**src/rtl/id_ex_stage_if.sv**
```systemverilog
// Bundle between decode, the ID/EX register, the MEM/WB forward sources and the ALU.
// master = environment (decode, MEM/WB, ALU side); slave = id_ex_stage.
interface id_ex_stage_if #(
    parameter int ALU_OP_W = 6,
    parameter int DATA_W   = 32
);
    logic                flush;
    logic                in_valid;
    logic                in_ready;
    logic [ALU_OP_W-1:0] in_alu_op;
    logic [4:0]          in_shamt;
    logic [4:0]          in_ins15_11;
    logic [4:0]          in_rs;
    logic [4:0]          in_rt;
    logic [4:0]          in_rd;
    logic [DATA_W-1:0]   in_rs_val;
    logic [DATA_W-1:0]   in_rt_val;
    logic [DATA_W-1:0]   in_imm;
    logic                in_use_imm;
    logic                in_wen;
    logic                in_is_load;

    logic                mem_wen;
    logic                mem_is_load;
    logic [4:0]          mem_rd;
    logic [DATA_W-1:0]   mem_val;
    logic                wb_wen;
    logic [4:0]          wb_rd;
    logic [DATA_W-1:0]   wb_val;

    logic                ex_stall;
    logic                out_valid;
    logic [ALU_OP_W-1:0] alu_op;
    logic [DATA_W-1:0]   a;
    logic [DATA_W-1:0]   b;
    logic [4:0]          shamt;
    logic [4:0]          ins15_11;
    logic [4:0]          out_rd;
    logic                out_wen;
    logic                out_is_load;

    modport master (
        output flush, in_valid, in_alu_op, in_shamt, in_ins15_11,
               in_rs, in_rt, in_rd, in_rs_val, in_rt_val, in_imm,
               in_use_imm, in_wen, in_is_load,
               mem_wen, mem_is_load, mem_rd, mem_val,
               wb_wen, wb_rd, wb_val, ex_stall,
        input  in_ready, out_valid, alu_op, a, b, shamt, ins15_11,
               out_rd, out_wen, out_is_load
    );

    modport slave (
        input  flush, in_valid, in_alu_op, in_shamt, in_ins15_11,
               in_rs, in_rt, in_rd, in_rs_val, in_rt_val, in_imm,
               in_use_imm, in_wen, in_is_load,
               mem_wen, mem_is_load, mem_rd, mem_val,
               wb_wen, wb_rd, wb_val, ex_stall,
        output in_ready, out_valid, alu_op, a, b, shamt, ins15_11,
               out_rd, out_wen, out_is_load
    );
endinterface

```
**src/rtl/id_ex_stage.sv**
```systemverilog
// ID/EX pipeline register with RAW hazard stall and WB capture ahead of the ALU.
// Define ID_EX_FORWARD_EN to add the MEM/WB forwarding mux (stall then covers load-use only).
module id_ex_stage #(
    parameter int ALU_OP_W = 6,
    parameter int DATA_W   = 32
) (
    input logic          clk,
    input logic          rst,
    id_ex_stage_if.slave bus
);
    logic                held_valid_q, held_valid_d;
    logic [ALU_OP_W-1:0] alu_op_q, alu_op_d;
    logic [4:0]          shamt_q, shamt_d;
    logic [4:0]          ins15_11_q, ins15_11_d;
    logic [4:0]          rs_q, rs_d;
    logic [4:0]          rt_q, rt_d;
    logic [4:0]          rd_q, rd_d;
    logic [DATA_W-1:0]   rs_val_q, rs_val_d;
    logic [DATA_W-1:0]   rt_val_q, rt_val_d;
    logic [DATA_W-1:0]   imm_q, imm_d;
    logic                use_imm_q, use_imm_d;
    logic                wen_q, wen_d;
    logic                is_load_q, is_load_d;

    logic              mem_rs_hit, mem_rt_hit, wb_rs_hit, wb_rt_hit;
    logic              hazard, out_valid, fire, in_ready;
    logic [DATA_W-1:0] rs_fwd, rt_fwd;

    // Register 0 is hard-wired, so it never matches a writer.
    always_comb begin
        mem_rs_hit = bus.mem_wen && (bus.mem_rd == rs_q) && (rs_q != 5'd0);
        mem_rt_hit = bus.mem_wen && (bus.mem_rd == rt_q) && (rt_q != 5'd0);
        wb_rs_hit  = bus.wb_wen  && (bus.wb_rd  == rs_q) && (rs_q != 5'd0);
        wb_rt_hit  = bus.wb_wen  && (bus.wb_rd  == rt_q) && (rt_q != 5'd0);
    end

`ifdef ID_EX_FORWARD_EN
    always_comb begin
        rs_fwd = (mem_rs_hit && !bus.mem_is_load) ? bus.mem_val :
                 wb_rs_hit                        ? bus.wb_val  : rs_val_q;
        rt_fwd = (mem_rt_hit && !bus.mem_is_load) ? bus.mem_val :
                 wb_rt_hit                        ? bus.wb_val  : rt_val_q;
        hazard = held_valid_q && bus.mem_is_load &&
                 (mem_rs_hit || (mem_rt_hit && !use_imm_q));
    end
`else
    // MEM value and load flag only feed the forward mux, absent in this build.
    logic unused_fwd_ports;
    assign unused_fwd_ports = ^{bus.mem_val, bus.mem_is_load};

    always_comb begin
        rs_fwd = rs_val_q;
        rt_fwd = rt_val_q;
        hazard = held_valid_q &&
                 (mem_rs_hit || wb_rs_hit ||
                  (!use_imm_q && (mem_rt_hit || wb_rt_hit)));
    end
`endif

    always_comb begin
        out_valid = held_valid_q && !hazard;
        fire      = out_valid && !bus.ex_stall;
        in_ready  = !held_valid_q || fire;
    end

    always_comb begin
        held_valid_d = held_valid_q;
        alu_op_d     = alu_op_q;
        shamt_d      = shamt_q;
        ins15_11_d   = ins15_11_q;
        rs_d         = rs_q;
        rt_d         = rt_q;
        rd_d         = rd_q;
        rs_val_d     = rs_val_q;
        rt_val_d     = rt_val_q;
        imm_d        = imm_q;
        use_imm_d    = use_imm_q;
        wen_d        = wen_q;
        is_load_d    = is_load_q;
        if (bus.flush) begin
            held_valid_d = 1'b0;
        end else if (bus.in_valid && in_ready) begin
            held_valid_d = 1'b1;
            alu_op_d     = bus.in_alu_op;
            shamt_d      = bus.in_shamt;
            ins15_11_d   = bus.in_ins15_11;
            rs_d         = bus.in_rs;
            rt_d         = bus.in_rt;
            rd_d         = bus.in_rd;
            rs_val_d     = bus.in_rs_val;
            rt_val_d     = bus.in_rt_val;
            imm_d        = bus.in_imm;
            use_imm_d    = bus.in_use_imm;
            wen_d        = bus.in_wen;
            is_load_d    = bus.in_is_load;
        end else begin
            if (fire) held_valid_d = 1'b0;
            // A writeback retiring while we wait would otherwise be lost to the stale RF read.
            if (wb_rs_hit) rs_val_d = bus.wb_val;
            if (wb_rt_hit) rt_val_d = bus.wb_val;
        end
    end

    always_ff @(posedge clk or posedge rst) begin
        if (rst) begin
            held_valid_q <= 1'b0;
            alu_op_q     <= '0;
            shamt_q      <= '0;
            ins15_11_q   <= '0;
            rs_q         <= '0;
            rt_q         <= '0;
            rd_q         <= '0;
            rs_val_q     <= '0;
            rt_val_q     <= '0;
            imm_q        <= '0;
            use_imm_q    <= 1'b0;
            wen_q        <= 1'b0;
            is_load_q    <= 1'b0;
        end else begin
            held_valid_q <= held_valid_d;
            alu_op_q     <= alu_op_d;
            shamt_q      <= shamt_d;
            ins15_11_q   <= ins15_11_d;
            rs_q         <= rs_d;
            rt_q         <= rt_d;
            rd_q         <= rd_d;
            rs_val_q     <= rs_val_d;
            rt_val_q     <= rt_val_d;
            imm_q        <= imm_d;
            use_imm_q    <= use_imm_d;
            wen_q        <= wen_d;
            is_load_q    <= is_load_d;
        end
    end

    assign bus.in_ready    = in_ready;
    assign bus.out_valid   = out_valid;
    assign bus.alu_op      = alu_op_q;
    assign bus.a           = rs_fwd;
    assign bus.b           = use_imm_q ? imm_q : rt_fwd;
    assign bus.shamt       = shamt_q;
    assign bus.ins15_11    = ins15_11_q;
    assign bus.out_rd      = rd_q;
    assign bus.out_wen     = wen_q;
    assign bus.out_is_load = is_load_q;
endmodule

```
**src/flat_wrapper.sv**
```systemverilog
// flat-port wrapper written by rule: the top's interface ports become plain ports
module id_ex_stage_flat 
#(
    parameter int ALU_OP_W = 6,
    parameter int DATA_W   = 32
)
  (clk, rst, bus_flush, bus_in_valid, bus_in_alu_op, bus_in_shamt, bus_in_ins15_11, bus_in_rs, bus_in_rt, bus_in_rd, bus_in_rs_val, bus_in_rt_val, bus_in_imm, bus_in_use_imm, bus_in_wen, bus_in_is_load, bus_mem_wen, bus_mem_is_load, bus_mem_rd, bus_mem_val, bus_wb_wen, bus_wb_rd, bus_wb_val, bus_ex_stall, bus_in_ready, bus_out_valid, bus_alu_op, bus_a, bus_b, bus_shamt, bus_ins15_11, bus_out_rd, bus_out_wen, bus_out_is_load);
  id_ex_stage_if #(.ALU_OP_W(ALU_OP_W), .DATA_W(DATA_W)) bus_i ();
  input logic clk;
  input logic rst;
  input wire logic [$bits(bus_i.flush)-1:0] bus_flush;
  input wire logic [$bits(bus_i.in_valid)-1:0] bus_in_valid;
  input wire logic [$bits(bus_i.in_alu_op)-1:0] bus_in_alu_op;
  input wire logic [$bits(bus_i.in_shamt)-1:0] bus_in_shamt;
  input wire logic [$bits(bus_i.in_ins15_11)-1:0] bus_in_ins15_11;
  input wire logic [$bits(bus_i.in_rs)-1:0] bus_in_rs;
  input wire logic [$bits(bus_i.in_rt)-1:0] bus_in_rt;
  input wire logic [$bits(bus_i.in_rd)-1:0] bus_in_rd;
  input wire logic [$bits(bus_i.in_rs_val)-1:0] bus_in_rs_val;
  input wire logic [$bits(bus_i.in_rt_val)-1:0] bus_in_rt_val;
  input wire logic [$bits(bus_i.in_imm)-1:0] bus_in_imm;
  input wire logic [$bits(bus_i.in_use_imm)-1:0] bus_in_use_imm;
  input wire logic [$bits(bus_i.in_wen)-1:0] bus_in_wen;
  input wire logic [$bits(bus_i.in_is_load)-1:0] bus_in_is_load;
  input wire logic [$bits(bus_i.mem_wen)-1:0] bus_mem_wen;
  input wire logic [$bits(bus_i.mem_is_load)-1:0] bus_mem_is_load;
  input wire logic [$bits(bus_i.mem_rd)-1:0] bus_mem_rd;
  input wire logic [$bits(bus_i.mem_val)-1:0] bus_mem_val;
  input wire logic [$bits(bus_i.wb_wen)-1:0] bus_wb_wen;
  input wire logic [$bits(bus_i.wb_rd)-1:0] bus_wb_rd;
  input wire logic [$bits(bus_i.wb_val)-1:0] bus_wb_val;
  input wire logic [$bits(bus_i.ex_stall)-1:0] bus_ex_stall;
  output wire logic [$bits(bus_i.in_ready)-1:0] bus_in_ready;
  output wire logic [$bits(bus_i.out_valid)-1:0] bus_out_valid;
  output wire logic [$bits(bus_i.alu_op)-1:0] bus_alu_op;
  output wire logic [$bits(bus_i.a)-1:0] bus_a;
  output wire logic [$bits(bus_i.b)-1:0] bus_b;
  output wire logic [$bits(bus_i.shamt)-1:0] bus_shamt;
  output wire logic [$bits(bus_i.ins15_11)-1:0] bus_ins15_11;
  output wire logic [$bits(bus_i.out_rd)-1:0] bus_out_rd;
  output wire logic [$bits(bus_i.out_wen)-1:0] bus_out_wen;
  output wire logic [$bits(bus_i.out_is_load)-1:0] bus_out_is_load;
  assign bus_i.flush = bus_flush;
  assign bus_i.in_valid = bus_in_valid;
  assign bus_i.in_alu_op = bus_in_alu_op;
  assign bus_i.in_shamt = bus_in_shamt;
  assign bus_i.in_ins15_11 = bus_in_ins15_11;
  assign bus_i.in_rs = bus_in_rs;
  assign bus_i.in_rt = bus_in_rt;
  assign bus_i.in_rd = bus_in_rd;
  assign bus_i.in_rs_val = bus_in_rs_val;
  assign bus_i.in_rt_val = bus_in_rt_val;
  assign bus_i.in_imm = bus_in_imm;
  assign bus_i.in_use_imm = bus_in_use_imm;
  assign bus_i.in_wen = bus_in_wen;
  assign bus_i.in_is_load = bus_in_is_load;
  assign bus_i.mem_wen = bus_mem_wen;
  assign bus_i.mem_is_load = bus_mem_is_load;
  assign bus_i.mem_rd = bus_mem_rd;
  assign bus_i.mem_val = bus_mem_val;
  assign bus_i.wb_wen = bus_wb_wen;
  assign bus_i.wb_rd = bus_wb_rd;
  assign bus_i.wb_val = bus_wb_val;
  assign bus_i.ex_stall = bus_ex_stall;
  assign bus_in_ready = bus_i.in_ready;
  assign bus_out_valid = bus_i.out_valid;
  assign bus_alu_op = bus_i.alu_op;
  assign bus_a = bus_i.a;
  assign bus_b = bus_i.b;
  assign bus_shamt = bus_i.shamt;
  assign bus_ins15_11 = bus_i.ins15_11;
  assign bus_out_rd = bus_i.out_rd;
  assign bus_out_wen = bus_i.out_wen;
  assign bus_out_is_load = bus_i.out_is_load;
  id_ex_stage #(.ALU_OP_W(ALU_OP_W), .DATA_W(DATA_W)) u_core (.clk(clk), .rst(rst), .bus(bus_i));
endmodule
```
**config.mk**
```make
export PLATFORM = asap7
export DESIGN_NAME = id_ex_stage_flat
export DESIGN_NICKNAME = d
export VERILOG_FILES = /design/src/rtl/id_ex_stage_if.sv /design/src/rtl/id_ex_stage.sv /design/src/flat_wrapper.sv
export SDC_FILE = /design/constraint.sdc
export NUM_CORES = 1
export LEC_CHECK = 0
export ABC_CLOCK_PERIOD_IN_PS = 396
export BUFFER_PORTS_ARGS = -buffer_cell BUFx2_ASAP7_75t_R
export CAP_MARGIN = 20
export CORE_AREA = 1 1 20.8 15.1
export CORNER = BC
export CTS_CLUSTER_SIZE = 16
export DETAILED_ROUTE_END_ITERATION = 7
export DIE_AREA = 0 0 21.8 16.1
export PLACE_DENSITY = 0.71
export SYNTH_ARGS = -nofsm -noshare
export SYNTH_HDL_FRONTEND = slang
export SYNTH_SLANG_ARGS = --single-unit
```
**constraint.sdc**
```tcl
# times in ps, capacitances in fF
create_clock -name clk -period 396 [get_ports clk]
set_input_delay 79.2 -clock clk [delete_from_list [all_inputs] [get_ports clk]]
set_output_delay 79.2 -clock clk [all_outputs]
set_load 0.5 [all_outputs]
```
==> out/results.tsv, run 1 <==
metric	value	unit
gr-max-usage-layer	M2	
multi_input_area	60.1	sq um
setup_tns	0	ps
cp_max_fo	4	
netlist_area	121	sq um
clk_latency	63	ps
worstPathArrival	264	ps
setup_viol	0	
cts_tree	built	
r2r-start	u_core.rs_q[3]$_DFFE_PP0P_	
wl	3.23	mm
post-route-cell-area	149	sq um
finalNetCount	1348	
seq_area	49.7	sq um
worst-r2r-setup-slack	104	ps
path_cells	AND5x1, OR5x1, OR2x2, OA211x2, AO21x1, BUFx2	
die_w	21.8	microns
pin_count	301	
clockPowerShare	30.6	%
die_area	351	sq um
cts_made_buffers	17	
critPathMaxStageDelay	56	ps
pwr-share-seq	36.7	%
critPathLaunch	u_core.rs_q[3]$_DFFE_PP0P_	
h-tree-depth	4	
wl_m2	1.34	mm
cts_buffer_depth	2	
avgViaCountPerCell	7.52	
power_density	12200	mW/mm^2
endpoint_kind	primary output	
vias	9413	
grt_overflow	0	
irDropWorstVdd	4.10	mV
final_core_util	54.9	%
antenna_cells	0	
grt_max_degree	70	
synthTopCellsByArea	DFFASRHQNx1 41%, AO211x2 13%, OA21x2 8.5%	
min_path_type	in2reg	
p_leak	72.8	nW
path_class	reg2out	
path_buf_inv	1	
core	272	sq um
switching_share	30.3	%
hold_violations	0	
grt_pass1_wl	4.78	mm
skew	4.33	ps
syn_inst	780	
mostFrequentLayoutCell	BUFx2	
grt_pass1_vias	8297	
p_switching	551	uW
syn_avg_cell_area	0.155	sq um
start_util	44.5	%
cts-root-buf	BUFx4	
synth_cell_types	37	
fin_cells	1251	
m3_length	1.25	mm
min_period	343	ps
fmax	2920	MHz
path_depth	6	
drt_drc_violations_left	0	
reg2regPathDepth	5	
worst_setup_path_start_kind	register	
drv_slew	0	
ant_nets	0	
path_clk_slew	13	ps
worst_slew_pin_slew	246	ps
ys_ff_latch	131	
placed_cell_area	144	sq um
cp-endpoint	bus_in_ready	
final_cell_mix	269 x BUFx2, 131 x DFFASRHQNx1, 131 x TIEHIx1	
cts_hold_buf	0	
dp_hpwl	2.31	mm
path_delay_family	simple AND/OR/NAND/NOR gates	
r2r-end	u_core.bus.a[17]$_DFFE_PP0P_	
io_buffer_count	267	
wl_m4	432	microns
drive_gt1_share	52.0	%
rsz0062_at_grt	false	
pwr-share-comb	32.7	%
yosysWarningCount	1	
cp_data_required_time	317	ps
grt_use_total	10.9	%
slew-limit-headroom	23.2	%
synth_top_area_share	41.0	%
gr-usage-m4	5.06	%
dp_cells	1219	
critPathSlowestCell	DFFASRHQNx1	
status	completed	
cts_setup_buffers	0	
row_count	51	
m3_usage	16.6	%
die_h	16.1	microns
grt_util_m2	28.4	%
drtIter0Drc	336	
p_int	1.27	mW
wl_per_cell	2.58	microns
syn_to_final_growth	23.3	%
synth_top_cell_by_area	DFFASRHQNx1	
cts_sinks	131	
drt-pass1-iter-count	4	
cts_resized	0	
gp_congestion	0.567	
ys_seq_area_share	41.0	%
fillCellCount	1441	
maxCapViolCount	0	
timing.final.crit_share	86.5	%
worst min-delay path by stage:
stage / start / to / slack [ps] / cells past startpoint
final: bus_in_rs_val[14] / u_core.bus.a[14]$_DFFE_PP0P_ / 32 / 2
after global routing: bus_in_rs_val[23] / u_core.bus.a[23]$_DFFE_PP0P_ / 28 / 2
after CTS: bus_in_rs_val[23] / u_core.bus.a[23]$_DFFE_PP0P_ / 29 / 2
after floorplan: u_core.imm_q[0]$_DFFE_PP0P_ / u_core.imm_q[0]$_DFFE_PP0P_ / 48 / 2
after global placement: u_core.imm_q[20]$_DFFE_PP0P_ / u_core.imm_q[20]$_DFFE_PP0P_ / 48 / 2
after detailed placement: u_core.bus.out_rd[1]$_DFFE_PP0P_ / u_core.bus.out_rd[1]$_DFFE_PP0P_ / 49 / 2
flip-flops by register name (all words and copies together) (netlist names):
signal and flops:
u_core.bus.shamt 5, u_core.use_imm_q 1, u_core.rs_q 5, u_core.bus.alu_op 6
u_core.held_valid_q 1, u_core.bus.a 32, u_core.bus.out_is_load 1, u_core.rt_fwd 32
u_core.bus.out_wen 1, u_core.bus.out_rd 5, u_core.rt_q 5, u_core.bus.ins15_11 5
u_core.imm_q 32
metrics by stage:
stage                     hold WS (ps)  worst slack, ps  total power [mW]
after floorplan                   47.6             72.9              1.11
after CTS                         29.2             51.2              1.83
final                             32.2             53.3              1.82
after global placement            48.3             83.7              1.26
after global routing              28.2             43.4              1.87
after detailed placement          48.6             82.3              1.27
cells by family (layout without fill, tap and decap cells):
logic type | count (synthesis) | in the layout | share of synthesized area, %
AO/OA/AOI/OAI | 276 | 276 | 34.3
AND/OR/NAND/NOR | 180 | 180 | 13.2
buffers and inverters | 177 | 416 | 9.48
flip-flops | 131 | 131 | 41.0
XOR/XNOR | 15 | 15 | 2.09
other | 1 | 131 | 0.0361
Yosys cell counts (all sizes together):
cell and number:
AO21 2, OA222 32, OA211 34, AOI22 1
OR2 34, BUF 73, NAND2 102, AO211 66
NOR2 1, AO221 32, AND5 3, XOR2 7
AND4 1, TIEHI 1, XNOR2 8, AOI21 2
AOI211 1, OAI21 1, AO222 1, DFFASRHQN 131
OR5 2, OR3 33, OAI22 1, AND3 1
OA221 1, INV 104, AND2 3, OA22 1
OA21 101
final cells by class:
type | instances | area share [%]
inverters | 104 | 3.06
tie cells | 131 | 3.83
flip-flops and latches | 131 | 33.2
repair buffers | 280 | 14.1
well taps | 102 | 1.99
multi-input cells | 471 | 40.2
clock inverters | 6 | 0.312
clock buffers | 26 | 3.26
metal layers:
layer / vias to the layer above / part of all wire [%]
M1: 3335 / -
M2: 5140 / 42
M3: 758 / 39
M4: 178 / 13
M5: 2 / 6.3
M6: 0 / 0
M7: - / 0
power groups by stage:
stage	Clock, mW	Sequential (mW)	Combinational [mW]
finish	0.556	0.667	0.596
global route	0.578	0.672	0.624
CTS	0.563	0.666	0.597
detailed placement	0	0.674	0.595
global placement	0	0.673	0.591
floorplan	0	0.666	0.440
Note: power is estimated with default switching activity, not from simulation.
==> inputs of run 2 (changes only) <==
--- a/config.mk
+++ b/config.mk
@@ -8,12 +8,13 @@
 export ABC_CLOCK_PERIOD_IN_PS = 396
 export BUFFER_PORTS_ARGS = -buffer_cell BUFx2_ASAP7_75t_R
 export CAP_MARGIN = 20
-export CORE_AREA = 1 1 20.8 15.1
+export CORE_AREA = 1.2 1.2 21 15.3
 export CORNER = BC
 export CTS_CLUSTER_SIZE = 16
 export DETAILED_ROUTE_END_ITERATION = 7
-export DIE_AREA = 0 0 21.8 16.1
+export DIE_AREA = 0 0 22.2 16.5
 export PLACE_DENSITY = 0.71
+export REMOVE_ABC_BUFFERS = 1
 export SYNTH_ARGS = -nofsm -noshare
 export SYNTH_HDL_FRONTEND = slang
 export SYNTH_SLANG_ARGS = --single-unit
==> run 2 against run 1 <==
- hold slack lost 1.0 ps
- cell area about the same
- flip-flop and latch count stayed put
- core utilization rose by 0.16 points
- sequential power is 0.9% lower
- clock-buffer cell count fell by 5
- power decreased by 2.0%
- largest power group unchanged
==> out/results.tsv, run 2 (synthesis gave the netlist of run 1 again) <==
metric	value	unit	change
dp_cells	1224		+0.41%
mostFrequentLayoutCell	BUFx2		
drt-pass1-iter-count	4		unchanged
hold_violations	0		unchanged
cts-root-buf	BUFx4		
worstPathArrival	263	ps	about the same
endpoint_kind	primary output		
cts_made_buffers	17		unchanged
cp_max_fo	4		unchanged
cts_setup_buffers	0		unchanged
fin_total_pwr	1.78	mW	-2.0%
vias	9421		+0.085%
die_area	366	sq um	+4.4%
slew-limit-headroom	49.7	%	+26 points
m3_length	1.31	mm	+4.7%
wl_m4	493	microns	+14%
grt_use_total	10.2	%	-0.61 points
maxCapViolCount	0		unchanged
hold_ws	31.1	ps	-1.04 ps
cts_resized	0		unchanged
grt_pass1_vias	8448		+1.8%
p_leak	72.9	nW	+0.14%
avgViaCountPerCell	7.50		-0.31%
status	completed		
timing.final.crit_share	86.4	%	-0.18 points
grt_overflow	0		unchanged
fmax	2920	MHz	+0.20%
h-tree-depth	4		unchanged
cts_sinks	131		unchanged
gp_congestion	0.574		+1.1%
grt_max_degree	66		-5.7%
worst_slew_pin_slew	161	ps	-84.8 ps
dp_hpwl	2.19	mm	-4.9%
final_cell_mix	267 x BUFx2, 131 x DFFASRHQNx1, 131 x TIEHIx1		
drv_slew	0		unchanged
finalNetCount	1353		+0.37%
min_path_type	in2reg		
worst_setup_path_start_kind	register		
syn_to_final_growth	23.3	%	about the same
power_density	11900	mW/mm^2	-2.0%
setup_slack	54.0	ps	+0.696 ps
drt_drc_violations_left	0		unchanged
rsz0062_at_grt	false		
cts_hold_buf	0		unchanged
core	271	sq um	-0.27%
setup_viol	0		unchanged
drive_gt1_share	52.3	%	+0.21 points
cp_data_required_time	317	ps	about the same
wl_m2	1.19	mm	-11%
wl_per_cell	2.52	microns	-2.5%
path_clk_slew	12	ps	about the same
fin_cells	1256		+0.40%
skew	3.44	ps	-0.887 ps
grt_pass1_wl	4.67	mm	-2.3%
drtIter0Drc	303		-9.8%
cts_tree	built		
path_class	reg2out		
ant_nets	0		unchanged
clk_latency	62	ps	about the same
post-place-ws	78.2	ps	-4.11 ps
die_w	22.2	microns	+1.8%
io_buffer_count	267		unchanged
min_period	342	ps	-0.696 ps
die_h	16.5	microns	+2.5%
row_count	51		unchanged
antenna_cells	0		unchanged
start_util	44.7	%	+0.12 points
wl	3.16	mm	-2.1%
pin_count	301		unchanged
cts_buffer_depth	2		unchanged
irDropWorstVdd	4.22	mV	+2.9%
[run 2: cell count changes in the layout (fill, tap and decap cells not counted)]
cell	delta
INVx4	+4
BUFx4	-1
BUFx6f	-1
BUFx8	-1
INVx5	+1
BUFx2	-2
BUFx3	+7
BUFx12	-2
[run 2: routing by layer]
metal  part of all wire [%]  vias up  GRT usage (%)
M1                        -     3347              -
M2                       38     5136           24.9
M3                       41      781           17.4
M4                       16      155           5.04
M5                      5.4        2           3.51
M6                        0        0              0
M7                        0        -              0
[run 2: worst max-delay path, stage by stage, from the launching register on]
cell	delay (ps)
DFFASRHQNx1	58
AND5x1	29
OR5x1	32
OR2x2	21
OA211x2	27
AO21x1	18
BUFx2	15
[run 2: path summary, 6_finish.rpt]
| path | startpoint | to | slack [ps] | cells past startpoint |
|---|---|---|---|---|
| max in group asynchronous | rst | u_core.rs_q[0]$_DFFE_PP0P_ | 249 | 3 |
| min reg2reg | u_core.imm_q[13]$_DFFE_PP0P_ | u_core.imm_q[13]$_DFFE_PP0P_ | 49 | 2 |
| min in group asynchronous | rst | u_core.bus.shamt[4]$_DFFE_PP0P_ | 48 | 2 |
| min | bus_in_rs_val[16] | u_core.bus.a[16]$_DFFE_PP0P_ | 31 | 2 |
| max | u_core.rs_q[2]$_DFFE_PP0P_ | bus_in_ready | 54 | 6 |
| max reg2reg | u_core.rs_q[2]$_DFFE_PP0P_ | u_core.bus.alu_op[2]$_DFFE_PP0P_ | 92 | 7 |
[run 2: per-stage QoR]
stage / instance area (sq um) / utilization (%) / setup TNS, ps
6_report: 150 / 55.1 / 0
5_1_grt: 150 / 55.1 / 0
4_1_cts: 150 / 55.1 / 0
3_5_place_dp: 145 / 53.2 / 0
3_3_place_gp: 145 / 53.2 / 0
2_1_floorplan: 120 / - / -24860
[run 2: where the power goes]
| part | internal (mW) | switching (mW) | total (mW) |
|---|---|---|---|
| clock | 0.302 | 0.224 | 0.526 |
| combinational | 0.337 | 0.260 | 0.597 |
| sequential | 0.586 | 0.0752 | 0.661 |
[run 2: area by class of cell]
| cell class | instances | area [sq um] |
|---|---|---|
| Clock buffer | 21 | 4.08 |
| Clock inverter | 11 | 0.919 |
| Fill cell | 1410 | 122 |
| Inverter | 104 | 4.58 |
| Multi-Input combinational cell | 471 | 60.1 |
| Sequential cell | 131 | 49.7 |
| Tap cell | 102 | 2.97 |
| Tie cell | 131 | 5.73 |
| Timing Repair Buffer | 285 | 21.5 |
==> inputs of run 3 (changes only) <==
--- a/config.mk
+++ b/config.mk
@@ -8,12 +8,13 @@
 export ABC_CLOCK_PERIOD_IN_PS = 396
 export BUFFER_PORTS_ARGS = -buffer_cell BUFx2_ASAP7_75t_R
 export CAP_MARGIN = 20
-export CORE_AREA = 1.2 1.2 21 15.3
+export CORE_AREA = 1.2 1.2 20 14.6
 export CORNER = BC
 export CTS_CLUSTER_SIZE = 16
 export DETAILED_ROUTE_END_ITERATION = 7
-export DIE_AREA = 0 0 22.2 16.5
-export PLACE_DENSITY = 0.71
+export DIE_AREA = 0 0 21.2 15.8
+export GPL_TIMING_DRIVEN = 0
+export PLACE_DENSITY = 0.78
 export REMOVE_ABC_BUFFERS = 1
 export SYNTH_ARGS = -nofsm -noshare
 export SYNTH_HDL_FRONTEND = slang
==> constraint.sdc (replaced) <==
# times in ps, capacitances in fF
create_clock -name clk -period 396 [get_ports clk]
set_input_delay 79.2 -clock clk [delete_from_list [all_inputs] [get_ports clk]]
set_output_delay 79.2 -clock clk [all_outputs]
set_load 2 [all_outputs]
==> run 3 against run 2 <==
- wire length increased by 2.0%
- flip-flop and latch count unchanged
- power increased by 4.5%
- clock-buffer cell count increased by 1
- critical path type is now reg2reg
- clock power increased by 2%
- sequential power increased by 0.6%
==> out/results.tsv, run 3 (synthesis gave the netlist of run 1 again) <==
metric	value	unit	change
critPathLaunch	u_core.rt_q[1]$_DFFE_PP0P_		
drt-pass1-iter-count	4		unchanged
wl	3.23	mm	+2.0%
wl_m2	1.18	mm	-0.51%
syn_to_final_growth	25.2	%	
dp_hpwl	2.29	mm	+4.6%
skew	3.58	ps	+0.141 ps
worst_slew_pin_slew	267	ps	+106 ps
endpoint_kind	register		
drtIter0Drc	267		-12%
placed_cell_area	147	sq um	+1.5%
cts_hold_buf	0		unchanged
m3_length	1.35	mm	+3.4%
die_area	335	sq um	-8.6%
worstPathArrival	438	ps	+175 ps
wl_per_cell	2.58	microns	+2.5%
finalNetCount	1351		-0.15%
cp_data_required_time	442	ps	+126 ps
worst_setup_path_start_kind	register		
dp_cells	1218		-0.49%
min_path_type	in2async		
r2r-start	u_core.rt_q[1]$_DFFE_PP0P_		
cp-endpoint	u_core.imm_q[7]$_DFFE_PP0P_		
core	248	sq um	-8.7%
worst-r2r-setup-slack	4	ps	-87 ps
cts_resized	0		unchanged
vias	9497		+0.81%
clk_latency	62	ps	about the same
wl_m4	533	microns	+8.1%
setup_viol	0		unchanged
critPathSlowestCell	DFFASRHQNx1		
path_clk_slew	13	ps	about the same
fin_cells	1250		-0.48%
final_cell_mix	267 x BUFx2, 131 x DFFASRHQNx1, 131 x TIEHIx1		
cts_buffer_depth	2		unchanged
status	completed		
cts_made_buffers	17		unchanged
reg2regPathDepth	10		+3
fmax	2550	MHz	-13%
drive_gt1_share	52.3	%	about the same
pwr-share-comb	35.6	%	+2.1 points
r2r-end	u_core.imm_q[7]$_DFFE_PP0P_		
cts_sinks	131		unchanged
p_switching	606	uW	+8.6%
avgViaCountPerCell	7.60		+1.3%
grt_overflow	0		unchanged
h-tree-depth	4		unchanged
power_density	12300	mW/mm^2	+2.9%
path_depth	10		+4
drv_slew	0		unchanged
rsz0062_at_grt	true		
io_buffer_count	267		unchanged
cts-root-buf	BUFx4		
die_w	21.2	microns	-4.5%
route.top_layer_used	M5		
mostFrequentLayoutCell	BUFx2		
timing.final.crit_share	98.9	%	+13 points
switching_share	32.5	%	+1.2 points
pin_count	301		unchanged
path_class	reg2reg		
post-route-cell-area	152	sq um	+1.6%
start_util	48.9	%	+4.2 points
p_int	1.26	mW	+2.6%
hold_violations	0		unchanged
final_core_util	61.2	%	+6.2 points
die_h	15.8	microns	-4.2%
path_cells	AND5x1, NOR2x1, AOI22x1, OAI21x1, BUFx10, BUFx12f, AOI21x1, BUFx12, BUFx6f, OA21x2		
clockPowerShare	28.7	%	-0.8 points
row_count	49		-3.9%
irDropWorstVdd	4.33	mV	+2.6%
drt_drc_violations_left	0		unchanged
cts_setup_buffers	0		unchanged
grt_pass1_wl	4.86	mm	+4.0%
grt_use_total	11.5	%	+1.3 points
gp_congestion	0.566		-1.3%
pwr-share-seq	35.7	%	-1.4 points
cp_max_fo	19		+15
slew-limit-headroom	16.5	%	-33 points
p_leak	75.8	nW	+4.0%
path_buf_inv	4		+3
grt_pass1_vias	8818		+4.4%
cts_tree	built		
fin_total_pwr	1.86	mW	+4.5%
path_delay_family	compound AO/OA/AOI/OAI gates		
setup_tns	0	ps	unchanged
critPathMaxStageDelay	59	ps	about the same
antenna_cells	0		unchanged
maxCapViolCount	0		unchanged
grt_max_degree	75		+14%
ant_nets	0		unchanged
min_period	392	ps	+49.7 ps
run 3: layout make-up:
type | instances | area (sq um)
tie cells | 131 | 5.73
fillers | 1284 | 96.1
multi-input cells | 471 | 60.1
clock buffers | 22 | 4.26
inverters | 104 | 4.58
flip-flops and latches | 131 | 49.7
repair buffers | 283 | 23.8
clock inverters | 10 | 0.860
well taps | 98 | 2.86
run 3: worst reg2reg max path, delay by kind of cell, from the launching register on:
family                 cells  stage delay [ps]
AO/OA/AOI/OAI              4              137
buffers and inverters      4              122
flip-flops                 1               59
AND/OR/NAND/NOR            2               59
run 3: power by group through the flow:
stage                     sequential, mW  clock, mW  combinational, mW
final                              0.665      0.536              0.663
after global placement             0.693          0              0.644
after global routing               0.671      0.556              0.693
after CTS                          0.665      0.541              0.664
after floorplan                    0.680          0              0.441
after detailed placement           0.674          0              0.661
run 3: stage by stage:
step           hold slack (ps)  worst slack (ps)
2_1_floorplan             47.6              -245
3_3_place_gp              48.3              -467
3_5_place_dp              48.8             -34.3
4_1_cts                   29.3              5.82
5_1_grt                   28.3            -0.857
6_report                  29.5              4.34
run 3: metal layers:
metal	track usage (%)	up-vias
M4	6.10	146
M5	3.42	0
M6	0	0
M3	20.0	783
M1	-	3341
M7	0	-
M2	27.6	5227
run 3: worst min-delay path by stage:
stage	start	slack, ps	to	cells past startpoint
floorplan	u_core.imm_q[0]$_DFFE_PP0P_	48	u_core.imm_q[0]$_DFFE_PP0P_	2
global placement	u_core.imm_q[24]$_DFFE_PP0P_	48	u_core.imm_q[24]$_DFFE_PP0P_	2
detailed placement	u_core.imm_q[9]$_DFFE_PP0P_	49	u_core.imm_q[9]$_DFFE_PP0P_	2
CTS	bus_in_rs_val[13]	29	u_core.bus.a[13]$_DFFE_PP0P_	2
global route	bus_in_rs_val[21]	28	u_core.bus.a[21]$_DFFE_PP0P_	2
finish	rst	29	u_core.bus.out_rd[3]$_DFFE_PP0P_	2
